--- config.mk ---
export PLATFORM = asap7
export DESIGN_NAME = ifetch_ctrl
export DESIGN_NICKNAME = d
export VERILOG_FILES = /design/src/rtl/ifetch_ctrl.sv
export SDC_FILE = /design/constraint.sdc
export NUM_CORES = 1
export LEC_CHECK = 0
export BUFFER_PORTS_ARGS = -buffer_cell BUFx4_ASAP7_75t_R
export CAP_MARGIN = 20
export CORE_ASPECT_RATIO = 1.4
export CORE_MARGIN = 1.5
export CORE_UTILIZATION = 43
export CORNER = TC
export DETAILED_ROUTE_END_ITERATION = 8
export PLACE_DENSITY = 0.78
export SYNTH_ARGS = -nofsm -noshare
export SYNTH_HDL_FRONTEND = slang
export SYNTH_SLANG_ARGS = --single-unit
--- constraint.sdc ---
# times in ps, capacitances in fF
create_clock -name clk -period 180 [get_ports clk]
set_clock_uncertainty 10 [all_clocks]
set_input_delay 18 -clock clk [delete_from_list [all_inputs] [get_ports clk]]
set_output_delay 18 -clock clk [all_outputs]
set_load 5 [all_outputs]
--- src/rtl/ifetch_ctrl.sv ---
// ---------------------------------------------------------------------------
// ifetch_ctrl
//
// Instruction-fetch controller between the program counter and instruction
// memory. It fetches one 16-bit word from the address the PC currently
// presents. The word is latched into the instruction register, and
// jump/branch/halt opcodes are decoded into the enable, control and offset
// inputs of the PC. The PC is updated at most once per fetched instruction.
//
// Optional feature macro: IFETCH_TIMEOUT_EN
//   defined   : a fetch that sees no mem_ready for 15 REQ cycles is aborted,
//               replaced by a NOP, and flagged on fetch_err (sticky).
//   undefined : REQ waits forever and fetch_err is tied low.
//
// Ports
//   clk         in   1  system clock, rising edge
//   rst         in   1  asynchronous reset, active low
//   pc_in       in  16  current PC value
//   mem_rdata   in  16  instruction word from memory
//   mem_ready   in   1  mem_rdata valid for the outstanding request
//   stall       in   1  holds off new fetches while high (ignored in REQ)
//   flag_z      in   1  ALU zero flag for BZ
//   mem_req     out  1  fetch request, high only in REQ
//   mem_addr    out 16  fetch address (= pc_in)
//   ir_out      out 16  instruction register
//   ir_valid    out  1  one-cycle pulse when ir_out is new
//   pc_en       out  1  PC enable
//   pc_ctrl     out  2  PC control (00 hold, 01 +1, 10 absolute, 11 relative)
//   offset_addr out  8  PC offset / page-0 target
//   halted      out  1  sticky, set once a HLT has been fetched
//   fetch_err   out  1  sticky fetch-timeout flag
// ---------------------------------------------------------------------------
module ifetch_ctrl (
    input  logic        clk,
    input  logic        rst,
    input  logic [15:0] pc_in,
    input  logic [15:0] mem_rdata,
    input  logic        mem_ready,
    input  logic        stall,
    input  logic        flag_z,
    output logic        mem_req,
    output logic [15:0] mem_addr,
    output logic [15:0] ir_out,
    output logic        ir_valid,
    output logic        pc_en,
    output logic [1:0]  pc_ctrl,
    output logic [7:0]  offset_addr,
    output logic        halted,
    output logic        fetch_err
);

    localparam logic [1:0] IDLE = 2'd0;
    localparam logic [1:0] REQ  = 2'd1;
    localparam logic [1:0] UPD  = 2'd2;
    localparam logic [1:0] HALT = 2'd3;

    localparam logic [3:0] OP_JMP = 4'hC;
    localparam logic [3:0] OP_BZ  = 4'hD;
    localparam logic [3:0] OP_HLT = 4'hF;

    logic [1:0]  r_state;
    logic [15:0] r_ir;
    logic        r_ir_valid;
    logic        r_pc_en;
    logic [1:0]  r_pc_ctrl;
    logic [7:0]  r_offset;
    logic        r_halted;

    logic [1:0]  w_dec_ctrl;
    logic [7:0]  w_dec_off;
    logic        w_dec_halt;
    logic        w_abort;

    // Decode straight off the memory bus so the PC controls are registered
    // in the same edge that captures the instruction.
    always_comb begin
        w_dec_ctrl = 2'b01;
        w_dec_off  = 8'h00;
        w_dec_halt = 1'b0;
        case (mem_rdata[15:12])
            OP_JMP: begin
                w_dec_ctrl = 2'b10;
                w_dec_off  = mem_rdata[7:0];
            end
            OP_BZ: begin
                if (flag_z) begin
                    w_dec_ctrl = 2'b11;
                    w_dec_off  = mem_rdata[7:0];
                end
            end
            OP_HLT: begin
                w_dec_ctrl = 2'b00;
                w_dec_halt = 1'b1;
            end
            default: begin
                w_dec_ctrl = 2'b01;
            end
        endcase
    end

`ifdef IFETCH_TIMEOUT_EN
    logic [3:0] r_to_cnt;
    logic       r_fetch_err;

    // The counter is zero on entry to REQ, so reaching 14 without mem_ready
    // means this is the 15th waiting REQ cycle.
    assign w_abort = (r_state == REQ) && !mem_ready && (r_to_cnt == 4'd14);

    // Counts waiting REQ cycles; cleared whenever the FSM is elsewhere.
    always_ff @(posedge clk or negedge rst) begin
        if (!rst) begin
            r_to_cnt    <= 4'd0;
            r_fetch_err <= 1'b0;
        end else begin
            if ((r_state == REQ) && !mem_ready && !w_abort) begin
                r_to_cnt <= r_to_cnt + 4'd1;
            end else begin
                r_to_cnt <= 4'd0;
            end
            if (w_abort) begin
                r_fetch_err <= 1'b1;
            end
        end
    end

    assign fetch_err = r_fetch_err;
`else
    assign w_abort   = 1'b0;
    assign fetch_err = 1'b0;
`endif

    // Main fetch FSM. The PC controls are loaded at the capture edge, so
    // pc_en is only ever high while in UPD. HLT loads pc_ctrl=00 and leaves
    // pc_en low, so the PC never moves again.
    always_ff @(posedge clk or negedge rst) begin
        if (!rst) begin
            r_state    <= IDLE;
            r_ir       <= 16'h0000;
            r_ir_valid <= 1'b0;
            r_pc_en    <= 1'b0;
            r_pc_ctrl  <= 2'b00;
            r_offset   <= 8'h00;
            r_halted   <= 1'b0;
        end else begin
            case (r_state)
                IDLE: begin
                    if (!stall) begin
                        r_state <= REQ;
                    end
                end
                REQ: begin
                    if (mem_ready) begin
                        r_ir       <= mem_rdata;
                        r_ir_valid <= 1'b1;
                        r_pc_ctrl  <= w_dec_ctrl;
                        r_offset   <= w_dec_off;
                        if (w_dec_halt) begin
                            r_pc_en  <= 1'b0;
                            r_halted <= 1'b1;
                            r_state  <= HALT;
                        end else begin
                            r_pc_en <= 1'b1;
                            r_state <= UPD;
                        end
                    end else if (w_abort) begin
                        r_ir       <= 16'h0000;
                        r_ir_valid <= 1'b1;
                        r_pc_en    <= 1'b1;
                        r_pc_ctrl  <= 2'b01;
                        r_offset   <= 8'h00;
                        r_state    <= UPD;
                    end
                end
                UPD: begin
                    r_ir_valid <= 1'b0;
                    r_pc_en    <= 1'b0;
                    r_state    <= stall ? IDLE : REQ;
                end
                HALT: begin
                    r_ir_valid <= 1'b0;
                    r_pc_en    <= 1'b0;
                    r_halted   <= 1'b1;
                end
                default: begin
                    r_state <= IDLE;
                end
            endcase
        end
    end

    assign mem_req     = (r_state == REQ);
    assign mem_addr    = pc_in;
    assign ir_out      = r_ir;
    assign ir_valid    = r_ir_valid;
    assign pc_en       = r_pc_en;
    assign pc_ctrl     = r_pc_ctrl;
    assign offset_addr = r_offset;
    assign halted      = r_halted;

endmodule

--- asap7_excerpts/config.mk ---
# Excerpt of asap7/config.mk
# A value set with ?= is a default, which the design's own settings replace.
export DONT_USE_CELLS          = *x1p*_ASAP7* *xp*_ASAP7*
export DONT_USE_CELLS          += SDF* ICG*
export IO_PLACER_H             ?= M4
export IO_PLACER_V             ?= M5
export MIN_ROUTING_LAYER       ?= M2
export MIN_CLK_ROUTING_LAYER   ?= M4
export MAX_ROUTING_LAYER       ?= M7
--- asap7_excerpts/tech.lef ---
# Excerpt of asap7/lef/asap7_tech_1x_201209.lef
LAYER M1
  TYPE ROUTING ;
  DIRECTION VERTICAL ;
  PITCH 0.036 ;
  WIDTH 0.018 ;
END M1
LAYER M2
  TYPE ROUTING ;
  DIRECTION HORIZONTAL ;
  WIDTH 0.018 ;
  PITCH 0.045 0.036 ;
END M2
LAYER M3
  TYPE ROUTING ;
  DIRECTION VERTICAL ;
  PITCH 0.036 ;
  WIDTH 0.018 ;
END M3
LAYER M4
  TYPE ROUTING ;
  DIRECTION HORIZONTAL ;
  PITCH 0.048 ;
  WIDTH 0.024 ;
END M4
LAYER M5
  TYPE ROUTING ;
  DIRECTION VERTICAL ;
  PITCH 0.048 ;
  WIDTH 0.024 ;
END M5
LAYER M6
  TYPE ROUTING ;
  DIRECTION HORIZONTAL ;
  PITCH 0.064 ;
  WIDTH 0.032 ;
END M6
LAYER M7
  TYPE ROUTING ;
  DIRECTION VERTICAL ;
  PITCH 0.064 ;
  WIDTH 0.032 ;
  TYPE ROUTING ;
  DIRECTION VERTICAL ;
END M7
# Excerpt of asap7/lef/asap7sc7p5t_28_R_1x_220121a.lef
SITE asap7sc7p5t
  CLASS CORE ;
  SIZE 0.054 BY 0.270 ;
END asap7sc7p5t
--- asap7_excerpts/setRC.tcl ---
# Excerpt of asap7/setRC.tcl
# kohm/um and fF/um, for estimates until the routed wires are extracted.
set_layer_rc -layer M2 -resistance 4.62311E-02 -capacitance 1.84542E-01
set_layer_rc -layer M3 -resistance 3.63251E-02 -capacitance 1.53955E-01
set_layer_rc -layer M4 -resistance 2.03083E-02 -capacitance 1.89434E-01
set_layer_rc -layer M5 -resistance 1.93005E-02 -capacitance 1.71593E-01
set_layer_rc -layer M6 -resistance 1.18619E-02 -capacitance 1.76146E-01
set_layer_rc -layer M7 -resistance 1.25311E-02 -capacitance 1.47030E-01
set_wire_rc -signal -resistance 3.23151E-02 -capacitance 1.73323E-01
set_wire_rc -clock -resistance 5.13971E-02 -capacitance 1.44549E-01
--- asap7_excerpts/cells.lib ---
/* Parts of the Liberty data used for synthesis and timing (excerpt, values as in the source). It
   holds, for a selection of cell families, the type with the most total area after synthesis (run
   1). Some cells of the worst setup path after synthesis (run 1) are included. Delay tables are
   given for some arcs of that path. All files have the units and conditions of the first. Other
   cells, attributes and tables are omitted. */
/* asap7/lib/NLDM/asap7sc7p5t_AO_RVT_TT_nldm_211120.lib.gz */
library (asap7sc7p5t_AO_RVT_TT_nldm_211120) {
  delay_model : table_lookup;
  capacitive_load_unit (1,ff);
  leakage_power_unit : "1pW";
  time_unit : "1ps";
  voltage_unit : "1V";
  input_threshold_pct_fall : 50;
  input_threshold_pct_rise : 50;
  nom_temperature : 25;
  nom_voltage : 0.7;
  output_threshold_pct_fall : 50;
  output_threshold_pct_rise : 50;
  slew_lower_threshold_pct_fall : 10;
  slew_lower_threshold_pct_rise : 10;
  slew_upper_threshold_pct_fall : 90;
  slew_upper_threshold_pct_rise : 90;
  operating_conditions (PVT_0P7V_25C) {
    process : 1;
    temperature : 25;
    voltage : 0.7;
  }
  lu_table_template (delay_template_7x7_x1) {
    variable_1 : input_net_transition;
    variable_2 : total_output_net_capacitance;
  }
  cell (AO21x1_ASAP7_75t_R) {
    area : 0.08748;
    leakage_power () {
      value : 121.333;
    }
    pin (Y) {
      direction : output;
      function : "(A1 * A2) + (B)";
      max_capacitance : 46.08;
      timing () {
        related_pin : "A1";
        timing_sense : positive_unate;
        timing_type : combinational;
        cell_rise (delay_template_7x7_x1) {
          index_1 ("5, 10, 20, 40, 80, 160, 320");
          index_2 ("0.72, 1.44, 2.88, 5.76, 11.52, 23.04, 46.08");
          values ( \
            "16.8285, 20.1315, 26.1334, 37.6339, 60.389, 105.778, 196.485", \
            "17.9467, 21.2481, 27.2445, 38.7606, 61.5235, 106.916, 197.625", \
            "20.0007, 23.3056, 29.3142, 40.8346, 63.5969, 109.003, 199.711", \
            "23.2077, 26.5691, 32.6803, 44.2963, 67.0603, 112.454, 203.159", \
            "27.6701, 31.1322, 37.3384, 48.9916, 71.9463, 117.421, 208.067", \
            "33.8529, 37.4959, 43.7867, 55.4541, 78.312, 123.786, 214.718", \
            "41.1991, 45.2158, 51.8244, 63.7068, 86.6787, 131.555, 222.424" \
          );
        }
      }
    }
    pin (A1) {
      direction : input;
      capacitance : 0.556025;
    }
    pin (A2) {
      direction : input;
      capacitance : 0.57002;
    }
    pin (B) {
      direction : input;
      capacitance : 0.570737;
    }
  }
}
/* asap7/lib/NLDM/asap7sc7p5t_INVBUF_RVT_TT_nldm_220122.lib.gz */
library (asap7sc7p5t_INVBUF_RVT_TT_nldm_211120) {
  cell (BUFx2_ASAP7_75t_R) {
    area : 0.0729;
    leakage_power () {
      value : 136.426;
    }
    pin (Y) {
      direction : output;
      function : "A";
      max_capacitance : 92.16;
    }
    pin (A) {
      direction : input;
      capacitance : 0.534279;
    }
  }
  cell (INVx1_ASAP7_75t_R) {
    area : 0.04374;
    leakage_power () {
      value : 51.1588;
    }
    pin (Y) {
      direction : output;
      function : "!A";
      max_capacitance : 46.08;
    }
    pin (A) {
      direction : input;
      capacitance : 0.619928;
    }
  }
}
/* asap7/lib/NLDM/asap7sc7p5t_SEQ_RVT_TT_nldm_220123.lib */
library (asap7sc7p5t_SEQ_RVT_TT_nldm_220123) {
  lu_table_template (delay_template_7x7) {
    variable_1 : input_net_transition;
    variable_2 : total_output_net_capacitance;
  }
  cell (DFFASRHQNx1_ASAP7_75t_R) {
    area : 0.37908;
    leakage_power () {
      value : 288.555;
    }
    pin (QN) {
      direction : output;
      function : "IQN";
      max_capacitance : 46.08;
      timing () {
        related_pin : "CLK";
        timing_sense : non_unate;
        timing_type : rising_edge;
        cell_fall (delay_template_7x7) {
          index_1 ("5, 10, 20, 40, 80, 160, 320");
          index_2 ("0.72, 1.44, 2.88, 5.76, 11.52, 23.04, 46.08");
          values ( \
            "52.3163, 58.133, 67.2161, 80.6453, 102.26, 141.037, 216.121", \
            "54.0278, 59.8579, 68.9454, 82.3745, 103.994, 142.767, 217.848", \
            "57.3852, 63.2169, 72.3062, 85.7377, 107.359, 146.133, 221.215", \
            "63.0432, 68.8819, 77.9739, 91.4094, 113.046, 151.79, 226.828", \
            "71.2421, 77.1001, 86.1947, 99.6339, 121.274, 160.028, 235.072", \
            "82.509, 88.3227, 97.4044, 110.844, 132.466, 171.227, 246.26", \
            "97.6352, 103.419, 112.47, 125.896, 147.549, 186.348, 261.403" \
          );
        }
      }
    }
    pin (CLK) {
      direction : input;
      capacitance : 0.462899;
    }
    pin (D) {
      direction : input;
      capacitance : 0.561679;
    }
    pin (RESETN) {
      direction : input;
      capacitance : 0.73979;
    }
    pin (SETN) {
      direction : input;
      capacitance : 1.07945;
    }
    ff (IQN,IQNN) {
      clear : "!SETN";
      clocked_on : "CLK";
      next_state : "!D";
      preset : "!RESETN";
    }
  }
}
/* asap7/lib/NLDM/asap7sc7p5t_SIMPLE_RVT_TT_nldm_211120.lib.gz */
library (asap7sc7p5t_SIMPLE_RVT_TT_nldm_211120) {
  lu_table_template (delay_template_7x7_x1) {
    variable_1 : input_net_transition;
    variable_2 : total_output_net_capacitance;
  }
  cell (AND3x1_ASAP7_75t_R) {
    area : 0.08748;
    pin (Y) {
      direction : output;
      function : "(A * B * C)";
      max_capacitance : 46.08;
      timing () {
        related_pin : "A";
        timing_sense : positive_unate;
        timing_type : combinational;
        cell_rise (delay_template_7x7_x1) {
          index_1 ("5, 10, 20, 40, 80, 160, 320");
          index_2 ("0.72, 1.44, 2.88, 5.76, 11.52, 23.04, 46.08");
          values ( \
            "21.9032, 25.6856, 32.1542, 43.9193, 66.7778, 112.209, 202.934", \
            "23.199, 27.0287, 33.423, 45.264, 68.1175, 113.545, 204.27", \
            "26.0651, 29.7847, 36.242, 48.0587, 70.9473, 116.391, 207.117", \
            "30.938, 34.7693, 41.3084, 53.1461, 75.9972, 121.454, 212.187", \
            "37.527, 41.366, 47.9587, 60.032, 83.1851, 128.678, 219.423", \
            "46.8281, 50.8046, 57.4809, 69.4922, 92.6312, 138.593, 229.408", \
            "59.5596, 63.9331, 70.9588, 83.0421, 106.127, 151.84, 243.007" \
          );
        }
      }
    }
    pin (A) {
      direction : input;
      capacitance : 0.589755;
    }
    pin (B) {
      direction : input;
      capacitance : 0.553015;
    }
    pin (C) {
      direction : input;
      capacitance : 0.55229;
    }
  }
  cell (AND4x1_ASAP7_75t_R) {
    area : 0.10206;
    leakage_power () {
      value : 92.1278;
    }
    pin (Y) {
      direction : output;
      function : "(A * B * C * D)";
      max_capacitance : 46.08;
    }
    pin (A) {
      direction : input;
      capacitance : 0.59462;
    }
    pin (B) {
      direction : input;
      capacitance : 0.552521;
    }
    pin (C) {
      direction : input;
      capacitance : 0.549304;
    }
    pin (D) {
      direction : input;
      capacitance : 0.567779;
    }
  }
}
; ---- Use of the excerpt's cells after synthesis (run 1)
[synth_cell_usage]
columns = cell_type, count, total_area_um2
row1 = DFFASRHQNx1, 31, 11.751
row2 = AO21x1, 20, 1.750
row3 = AND4x1, 17, 1.735
row4 = BUFx2, 20, 1.458
row5 = INVx1, 33, 1.443
row6 = AND3x1, 1, 0.087
row7 = other types (17), 30, 3.499
row8 = total, 152, 21.724

; ---- Slew, load and delay along the worst setup path after synthesis (run 1)
; No wires, ideal clock.
[synth_path_start]
path_type = reg-to-reg
launch_clock_arrival_ps = 0.0
[synth_arcs]
columns = cell_type, arc, edge_in_out, in_slew_ps, load_fF, arc_delay_ps
row1 = DFFASRHQNx1, CLK -> QN, rise -> fall, 0.0, 4.22, 71.8
row2 = INVx1, A -> Y, fall -> rise, 46.7, 1.16, 19.9
row3 = BUFx3, A -> Y, rise -> rise, 22.6, 5.91, 27.9
row4 = AND3x1, A -> Y, rise -> rise, 21.6, 2.65, 35.6
row5 = AO21x1, A1 -> Y, rise -> rise, 29.2, 0.56, 20.7
[synth_path_end]
arrival_time_ps = 175.9
t_required_ps = 150.9
setup_slack_ps = -25.0

==> results.cfg, run 1 <==
[die]
initial_core_util = 0.447
rows = 30
fp.dieH_um = 11.4
io_pins = 84
die_width_um = 9.01
fp.dieArea_um2 = 103
core_area_um2 = 48.6

[synth]
synth_seq_cells = 31
synth_top_area_frac = 0.541
ys_async_sr_fraction = 1.00
synth_most_common_cell = INVx1
syn_area_per_cell_um2 = 0.143
ys_seq_area_frac = 0.541
synth_ff_type = DFFASRHQNx1
synth_top_area_cell = DFFASRHQNx1
synth_area_leaders = DFFASRHQNx1 (54%), AO21x1 (8.1%), AND4x1 (8.0%), BUFx2 (6.7%), INVx1 (6.6%)
ys_types = 23
synth_area_um2 = 21.7
synthTopCellsByCount = INVx1 (33), DFFASRHQNx1 (31), AO21x1 (20), BUFx2 (20), AND4x1 (17)
synth_cells = 152
yosysWarnings = 1

[grt]
grt.busiest_layer = M3
grt-ovfl-total = 0
use_m3 = 0.129
grt_max_degree = 32
m2_usage = 0.111
grt_pass1_vias = 1676
grtUsagem4 = 0.0293
grtUsageTotal = 0.0612
grt_pass1_wl_um = 797

[flow_run]
maxCapViolations = 0

[worst_hold_path]
worstHoldStart = mem_rdata[15]
worst_hold_path_type = input pin to flip-flop

[placed_design]
dp_slack_ps = -15.4
placed_cell_area_um2 = 28.6
numPlacedInstances = 273
place.gp.congestion = 0.498
dpl.hpwl_um = 358
portBuffers = 50

[clocking]
cts.sinks = 31
htree_levels = 2
tritoncts = done
clk_pin_slew_ps = 26
clock_path_buffers = 2
insertion_delay_ps = 49
root_buffer = BUFx2
numCtsBuffers = 5

[final_layout]
layoutNonFillerInstCount = 321
finalInstanceArea_um2 = 34.3
antennaDiodeCount = 0
drive_gt1_frac = 0.540
syn2layout_area_growth_pct = 57.7
nFillCells = 254
nets = 299
multi_input_area_um2 = 6.27
seqCellArea_um2 = 11.8

[sta]
final_max_slew_viol_count = 0
setup_slack_ps = -34.9
fin_crit_sh = 1.19
hold_viol = 0
setup_viol = 34
finalCriticalPeriod_ps = 215
holdWs_ps = 3.26
relSlewSlack = 0.578
fmax_mhz = 4650
grt_setup_unrepaired = true
tightest_slew_ps = 135

[critical_path]
cp.buffers_inverters = 3
crit_required_ps = 152
path_max_fanout = 2
critical_path_class = flip-flop to output port
crit_slowest_cell = DFFASRHQNx1
cp_cell_sequence = INVx2 -> BUFx6f -> AND2x4 -> BUFx6f
cp.arrival_ps = 187
cp-startpoint = r_state[0]
rr_startpoint = r_state[0]
crit_top_cell = BUFx6f
start_kind = flip-flop
path_delay_family = flip-flops
cpPeakStageDelay_ps = 68
endpoint_kind = output port

[pwr]
power.leakage_nw = 30.0
powerDensity_nw_per_um2 = 33500
vdd_drop_max_mv = 6.76

[run_status]
status = complete, but fails checks
violations = setup timing

[detailed_routing]
remaining_drc_errors = 0
wl_per_cell_um = 1.59
first_pass_iters = 3
vias_per_cell = 5.53
dr_total_vias = 1774
drtIter0Drc = 25
antenna_left = 0
postRouteWirelength_um = 511
cell usage in the layout (no fill, tap or decap), types with 2 or more instances in the layout:
master	Yosys	final
BUFx2	20	26
INVx1	33	16
BUFx6f	2	34
INVx2	2	19
DFFASRHQNx1	31	31
TIEHIx1	1	31
AND4x1	17	17
BUFx4	0	20
OA211x2	2	2
AO21x1	20	20
BUFx3	3	23
AO22x2	8	8
state kept, by name, summed over array words and instances (netlist names):
register,flops
ir_valid,1
halted,1
ir_out,16
pc_en,1
r_state,2
pc_ctrl,2
offset_addr,8
where the power goes:
part	internal (mW)	switching (mW)	total, mW
combinational	0.377	0.350	0.727
clock	0.0338	0.0602	0.0941
sequential	0.290	0.0365	0.326
tightest hold or removal path: stages:
cell and delay (ps):
BUFx4 23, AND4x1 18, AO21x1 18
per-stage QoR:
stage / utilization / TNS (ps) / power [mW]
2_1_floorplan: - / -618 / 0.698
3_3_place_gp: 0.589 / -187 / 0.868
3_5_place_dp: 0.589 / -294 / 0.873
4_1_cts: 0.668 / -770 / 1.07
5_1_grt: 0.706 / -988 / 1.18
6_report: 0.706 / -821 / 1.15
routing by layer:
metal | routed length (um) | vias to the layer above
M1 | - | 664
M4 | 65 | 53
M2 | 148 | 913
M7 | 0 | -
M5 | 34 | 2
M6 | 0 | 0
M3 | 262 | 142
repair_timing:
item	CTS	global route
resized for setup	42	40
pin swaps	0	1
setup buffers	15	6
hold buffers	15	5
gates cloned	1	0
endpoints found under the setup margin	59	60
endpoints found under the hold margin	43	8
cell families (layout without fill, tap and decap cells):
logic type | Yosys count | after routing | share of synthesized area
DFF | 31 | 31 | 0.541
and+or+nand+nor | 23 | 23 | 0.106
AOI/OAI and AO/OA | 34 | 34 | 0.172
xor gates and xnor gates | 1 | 1 | 0.00738
buffers and inverters | 61 | 140 | 0.170
other | 2 | 32 | 0.00403
final timing paths:
path	slack (ps)	cells past startpoint	endpoint
max	-35	4	mem_req
min	3	3	ir_out[15]
max reg2reg	-34	5	offset_addr[0]
min reg2reg	60	2	halted
max in group asynchronous	112	3	ir_out[0]
min in group asynchronous	12	3	ir_out[11]
layout make-up:
type,instances,area share
inverters,35,0.0528
flip-flops and latches,31,0.343
repair buffers,99,0.317
multi-input cells,58,0.183
tie cells,32,0.0409
clock buffers,6,0.0128
well taps,60,0.0511
Power figures use the tool's default switching activity.
==> inputs of run 2 (changes only) <==
ABC_AREA = 1   (was default)
PLACE_DENSITY = 0.77   (was 0.78)
==> run 2 against run 1 <==
The flow still finishes with violations (setup timing). Global-route usage down 0.28 points. Critical path depth increased by 2. Non-clock buffer count is 17 higher. Critical endpoint is now pc_ctrl[0]. Sequential share of layout area fell by 3.4 points. Combinational power grew 35%. Largest power group unchanged. Final cell count rose by 15%. Register-to-register slack worse by 3 ps. Wire length increased by 3.9%. Count of clock-buffer cells in the layout increased by 2. Largest cell class is now non-clock buffers.
==> results.cfg, run 2 <==
[run_status]
status = complete, but fails checks
violations = setup timing

[detailed_routing]
postRouteWirelength_um = 531
wl_m2_um = 178
dr_total_vias = 1843
m3_length_um = 280
vias_per_cell = 4.99
antenna_left = 0
first_pass_iters = 4
m4_length_um = 47
wl_per_cell_um = 1.44
remaining_drc_errors = 0
drtIter0Drc = 22

[synth]
yosysWarnings = 1
synth_ff_type = DFFASRHQNx1
synth_most_common_cell = INVx1
ys_async_sr_fraction = 1.00
synthTopCellsByCount = INVx1 (39), DFFASRHQNx1 (31), NOR2x1 (29)
syn_area_per_cell_um2 = 0.134
synth_cells = 175
synth_seq_cells = 31
synth_top_area_cell = DFFASRHQNx1
synth_top_area_frac = 0.501
ys_types = 22
synth_area_leaders = DFFASRHQNx1 (50%), NOR2x1 (11%), INVx1 (7.3%), BUFx2 (5.6%), AOI21x1 (5.0%)
ys_seq_area_frac = 0.501
synth_area_um2 = 23.4

[critical_path]
path_delay_family = buffers and inverters
path_max_fanout = 8
crit_slowest_cell = DFFASRHQNx1
cp_cell_sequence = BUFx3 -> NAND3x2 -> BUFx6f -> BUFx6f -> NAND2x2 -> OAI21x1
cpPeakStageDelay_ps = 70
critical_path_class = flip-flop to flip-flop
cp.arrival_ps = 239
start_kind = flip-flop
endpoint_kind = flip-flop
crit_required_ps = 202
cp.buffers_inverters = 3
crit_top_cell = BUFx6f

[clocking]
tritoncts = done
numCtsBuffers = 5
insertion_delay_ps = 51
htree_levels = 2
clk_pin_slew_ps = 32
cts.sinks = 31
clock_path_buffers = 2
root_buffer = BUFx2

[sta]
fmax_mhz = 4620
final_max_slew_viol_count = 0
fin_setup_tns_ps = -925
setup_slack_ps = -36.5
finalCriticalPeriod_ps = 216
grt_setup_unrepaired = true
fin_crit_sh = 1.20
hold_viol = 0
relSlewSlack = 0.592
tightest_slew_ps = 131
setup_viol = 43

[placed_design]
place.gp.congestion = 0.520
portBuffers = 50
dp_slack_ps = -32.2
dpl.hpwl_um = 348

[final_layout]
nets = 343
antennaDiodeCount = 0
syn2layout_area_growth_pct = 62.2
mostFrequentLayoutCells = BUFx3 (43), BUFx6f (35), INVx1 (34), DFFASRHQNx1 (31), TIEHIx1 (31)
drive_gt1_frac = 0.518
largest_reg_flops = 16
final_common_cell = BUFx3
final_core_util = 0.732

[worst_hold_path]
worst_hold_path_type = input pin to flip-flop

[grt]
grt_max_degree = 32
grtUsageTotal = 0.0583
grt_pass1_wl_um = 818
grt_pass1_vias = 1775
grt-ovfl-total = 0

[die]
die_width_um = 9.24
rows = 31
initial_core_util = 0.451
fp.dieH_um = 11.7
fp.dieArea_um2 = 108
core_area_um2 = 52.0
io_pins = 84

[pwr]
power.leakage_nw = 31.8
vdd_drop_max_mv = 6.61
powerDensity_nw_per_um2 = 39200

[flow_run]
maxCapViolations = 0
## run 2: routing by layer
metal	GRT usage	part of all wire	vias to the layer above
M4	0.0233	0.089	55
M7	0	0	-
M6	0.000579	0	0
M3	0.126	0.53	103
M2	0.114	0.34	960
M5	0.0197	0.047	2
M1	-	-	723
## run 2: cells by family after synthesis
group                  synth area share
AND/OR/NAND/NOR                   0.178
buffers and inverters             0.160
flip-flops                        0.501
AO/OA/AOI/OAI                     0.157
other                           0.00373
## run 2: layout make-up
cell class / instances / area (um^2)
clock buffers: 8 / 0.714
fillers: 262 / 14.0
inverters: 42 / 1.98
multi-input cells: 78 / 8.15
flip-flops and latches: 31 / 11.8
well taps: 62 / 1.81
tie cells: 32 / 1.40
repair buffers: 116 / 12.2
## run 2: worst paths after layout
check	to	slack, ps	start	cells after the start
max	pc_ctrl[0]	-36	r_state[1]	6
min	offset_addr[2]	0.6	mem_rdata[2]	5
max reg2reg	pc_ctrl[0]	-36	r_state[1]	6
min reg2reg	halted	58	halted	2
max in group asynchronous	ir_out[13]	115	rst	3
min in group asynchronous	ir_out[14]	15	rst	3
## run 2: tightest hold or removal path: stages
cell and delay, ps:
BUFx4 22, INVx1 9, NOR2x1 13, NOR2x1 10
NOR2x1 9
## run 2: report_power, final
group / total, mW / leakage (nW) / switching (mW) / internal [mW]
registers: 0.378 / 5.36 / 0.0468 / 0.331
logic: 0.985 / 25.7 / 0.470 / 0.515
clock network: 0.129 / 0.784 / 0.0667 / 0.0622
total: 1.49 / 31.8 / 0.584 / 0.908
## run 2: per-stage QoR
| stage | instance area [um^2] | instances | hold WS [ps] | power, mW |
|---|---|---|---|---|
| 3_5_place_dp | 30.6 | 302 | 25.7 | 1.08 |
| 2_1_floorplan | 25.0 | 205 | -13.2 | 0.882 |
| 6_report | 38.0 | 369 | 0.559 | 1.49 |
| 4_1_cts | 35.8 | 350 | 0.162 | 1.40 |
| 5_1_grt | 38.0 | 369 | 0.0000833 | 1.54 |
| 3_3_place_gp | 30.6 | 302 | 25.8 | 1.07 |
## run 2: what timing repair did
item	CTS	global route
hold buffers	12	6
cloned	0	2
resized for setup	53	20
setup buffers	28	12
pin swaps	2	3
hold endpoints to repair	41	6
setup endpoints to repair	59	60
==> inputs of run 3 (changes only) <==
CORE_ASPECT_RATIO = 0.8   (was 1.4)
HOLD_SLACK_MARGIN = 12.0   (was default)
==> run 3 against run 2 <==
The run still ends with setup timing unresolved. Flip-flop and latch count is the same. Sequential power is essentially flat. Critical path depth grew 1. Critical path type unchanged. Critical endpoint is now offset_addr[3].
==> results.cfg, run 3 (synthesis gave the netlist of run 2 again) <==
[sta]
holdWs_ps = 13.7
relSlewSlack = 0.581
finalCriticalPeriod_ps = 226
setup_slack_ps = -45.5
fin_crit_sh = 1.25
setup_viol = 48
fmax_mhz = 4430
tightest_slew_ps = 134
hold_viol = 0
grt_setup_unrepaired = true
final_max_slew_viol_count = 0

[critical_path]
start_kind = flip-flop
crit_top_cell = NOR2x1
path_max_fanout = 8
critical_path_class = flip-flop to flip-flop
cp.buffers_inverters = 3
rr_worst_depth = 7
rr_startpoint = r_state[0]
r2r_end = offset_addr[3]
crit_required_ps = 205
cp_num_cells = 7
endpoint_kind = flip-flop
path_delay_family = flip-flops
cp.arrival_ps = 250
cp_cell_sequence = BUFx3 -> INVx4 -> NAND3x2 -> BUFx6f -> NOR2x2 -> NOR2x1 -> NOR2x1
cpPeakStageDelay_ps = 68
regToRegSetupSlack_ps = -46
crit_slowest_cell = DFFASRHQNx1

[detailed_routing]
first_pass_iters = 3
vias_per_cell = 5.31
wl_per_cell_um = 1.57
postRouteWirelength_um = 575
dr_total_vias = 1947
drtIter0Drc = 44
m3_length_um = 298
antenna_left = 0
remaining_drc_errors = 0
wl_m2_um = 196
m4_length_um = 48

[pwr]
clockPowerShare = 0.090
vdd_drop_max_mv = 8.76
swShare = 0.393
power.leakage_nw = 33.9
p_seq_frac = 0.245
p_int_uw = 938
power.switching_uw = 608
pwr-share-comb = 0.664
powerDensity_nw_per_um2 = 39300

[grt]
grt_pass1_wl_um = 873
grt_max_degree = 32
grtUsageTotal = 0.0640
grt-ovfl-total = 0
grt_pass1_vias = 1855

[clocking]
tritoncts = done
insertion_delay_ps = 50
root_buffer = BUFx2
cts.sinks = 31
clock_path_buffers = 2
numCtsBuffers = 5
htree_levels = 2
clk_pin_slew_ps = 30

[die]
rows = 24
die_width_um = 11.3
fp.dieArea_um2 = 108
fp.dieH_um = 9.60
io_pins = 84
initial_core_util = 0.441
core_area_um2 = 53.2

[final_layout]
nets = 356
largest_reg_flops = 16
mostFrequentLayoutCells = BUFx3 (41), BUFx6f (38), BUFx2 (35), INVx1 (34)
nFillCells = 259
syn2layout_area_growth_pct = 67.7
antennaDiodeCount = 0
drive_gt1_frac = 0.564
final_common_cell = BUFx3
finalInstanceArea_um2 = 39.3
final_core_util = 0.739

[placed_design]
portBuffers = 50
dpl.hpwl_um = 344
placed_cell_area_um2 = 30.4
place.gp.congestion = 0.505

[run_status]
status = complete, but fails checks
violations = setup timing

[worst_hold_path]
worst_hold_path_type = input pin to asynchronous set/reset pin

[flow_run]
maxCapViolations = 0
-- run 3: worst reg2reg max path, stage delays in order (launching register included) --
cell         delay (ps)
DFFASRHQNx1          68
BUFx3                27
INVx4                10
NAND3x2              19
BUFx6f               31
NOR2x2               20
NOR2x1               14
NOR2x1               11
-- run 3: per-stage QoR --
step | total power, mW | setup slack, ps | cells | setup TNS (ps)
final | 1.55 | -45.5 | 367 | -1127
after detailed placement | 1.09 | -24.2 | 290 | -577
after CTS | 1.46 | -40.2 | 354 | -1002
after floorplan | 0.882 | -34.8 | 205 | -960
after global routing | 1.60 | -49.6 | 367 | -1436
after global placement | 1.08 | -22.9 | 290 | -501
-- run 3: how the worst max path moves through the flow --
stage | to | start
6_report | offset_addr[3] | r_state[0]
5_1_grt | offset_addr[6] | r_state[0]
4_1_cts | mem_req | r_state[0]
3_5_place_dp | offset_addr[3] | r_state[0]
3_3_place_gp | offset_addr[6] | r_state[0]
2_1_floorplan | pc_en | r_state[0]
-- run 3: timing repair --
item | in CTS | in global routing
pin swaps | 1 | 3
resized for setup | 79 | 19
hold endpoints to repair | 59 | 1
setup buffers | 25 | 14
cloned | 3 | 1
hold buffers | 29 | 1
endpoints found under the setup margin | 60 | 60
-- run 3: layer usage --
metal / vias to the layer above / GRT usage / part of all wire
M4: 58 / 0.0249 / 0.083
M5: 6 / 0.0243 / 0.052
M1: 748 / - / -
M6: 0 / 0.00181 / 0
M3: 120 / 0.126 / 0.52
M7: - / 0 / 0
M2: 1015 / 0.137 / 0.34
-- run 3: layout make-up --
type,count,area (um^2),share of cell area
Timing Repair Buffer,129,13.4,0.340
Clock buffer,7,0.744,0.0189
Sequential cell,31,11.8,0.299
Inverter,42,2.00,0.0508
Multi-Input combinational cell,78,8.68,0.221
Tie cell,32,1.40,0.0356
Tap cell,48,1.40,0.0356
-- run 3: power groups by stage --
stage	Clock [mW]	Combinational, mW	Sequential, mW
after global routing	0.146	1.07	0.384
after CTS	0.139	0.943	0.379
after global placement	0	0.687	0.396
after floorplan	0	0.490	0.392
after detailed placement	0	0.691	0.397
final	0.140	1.03	0.379
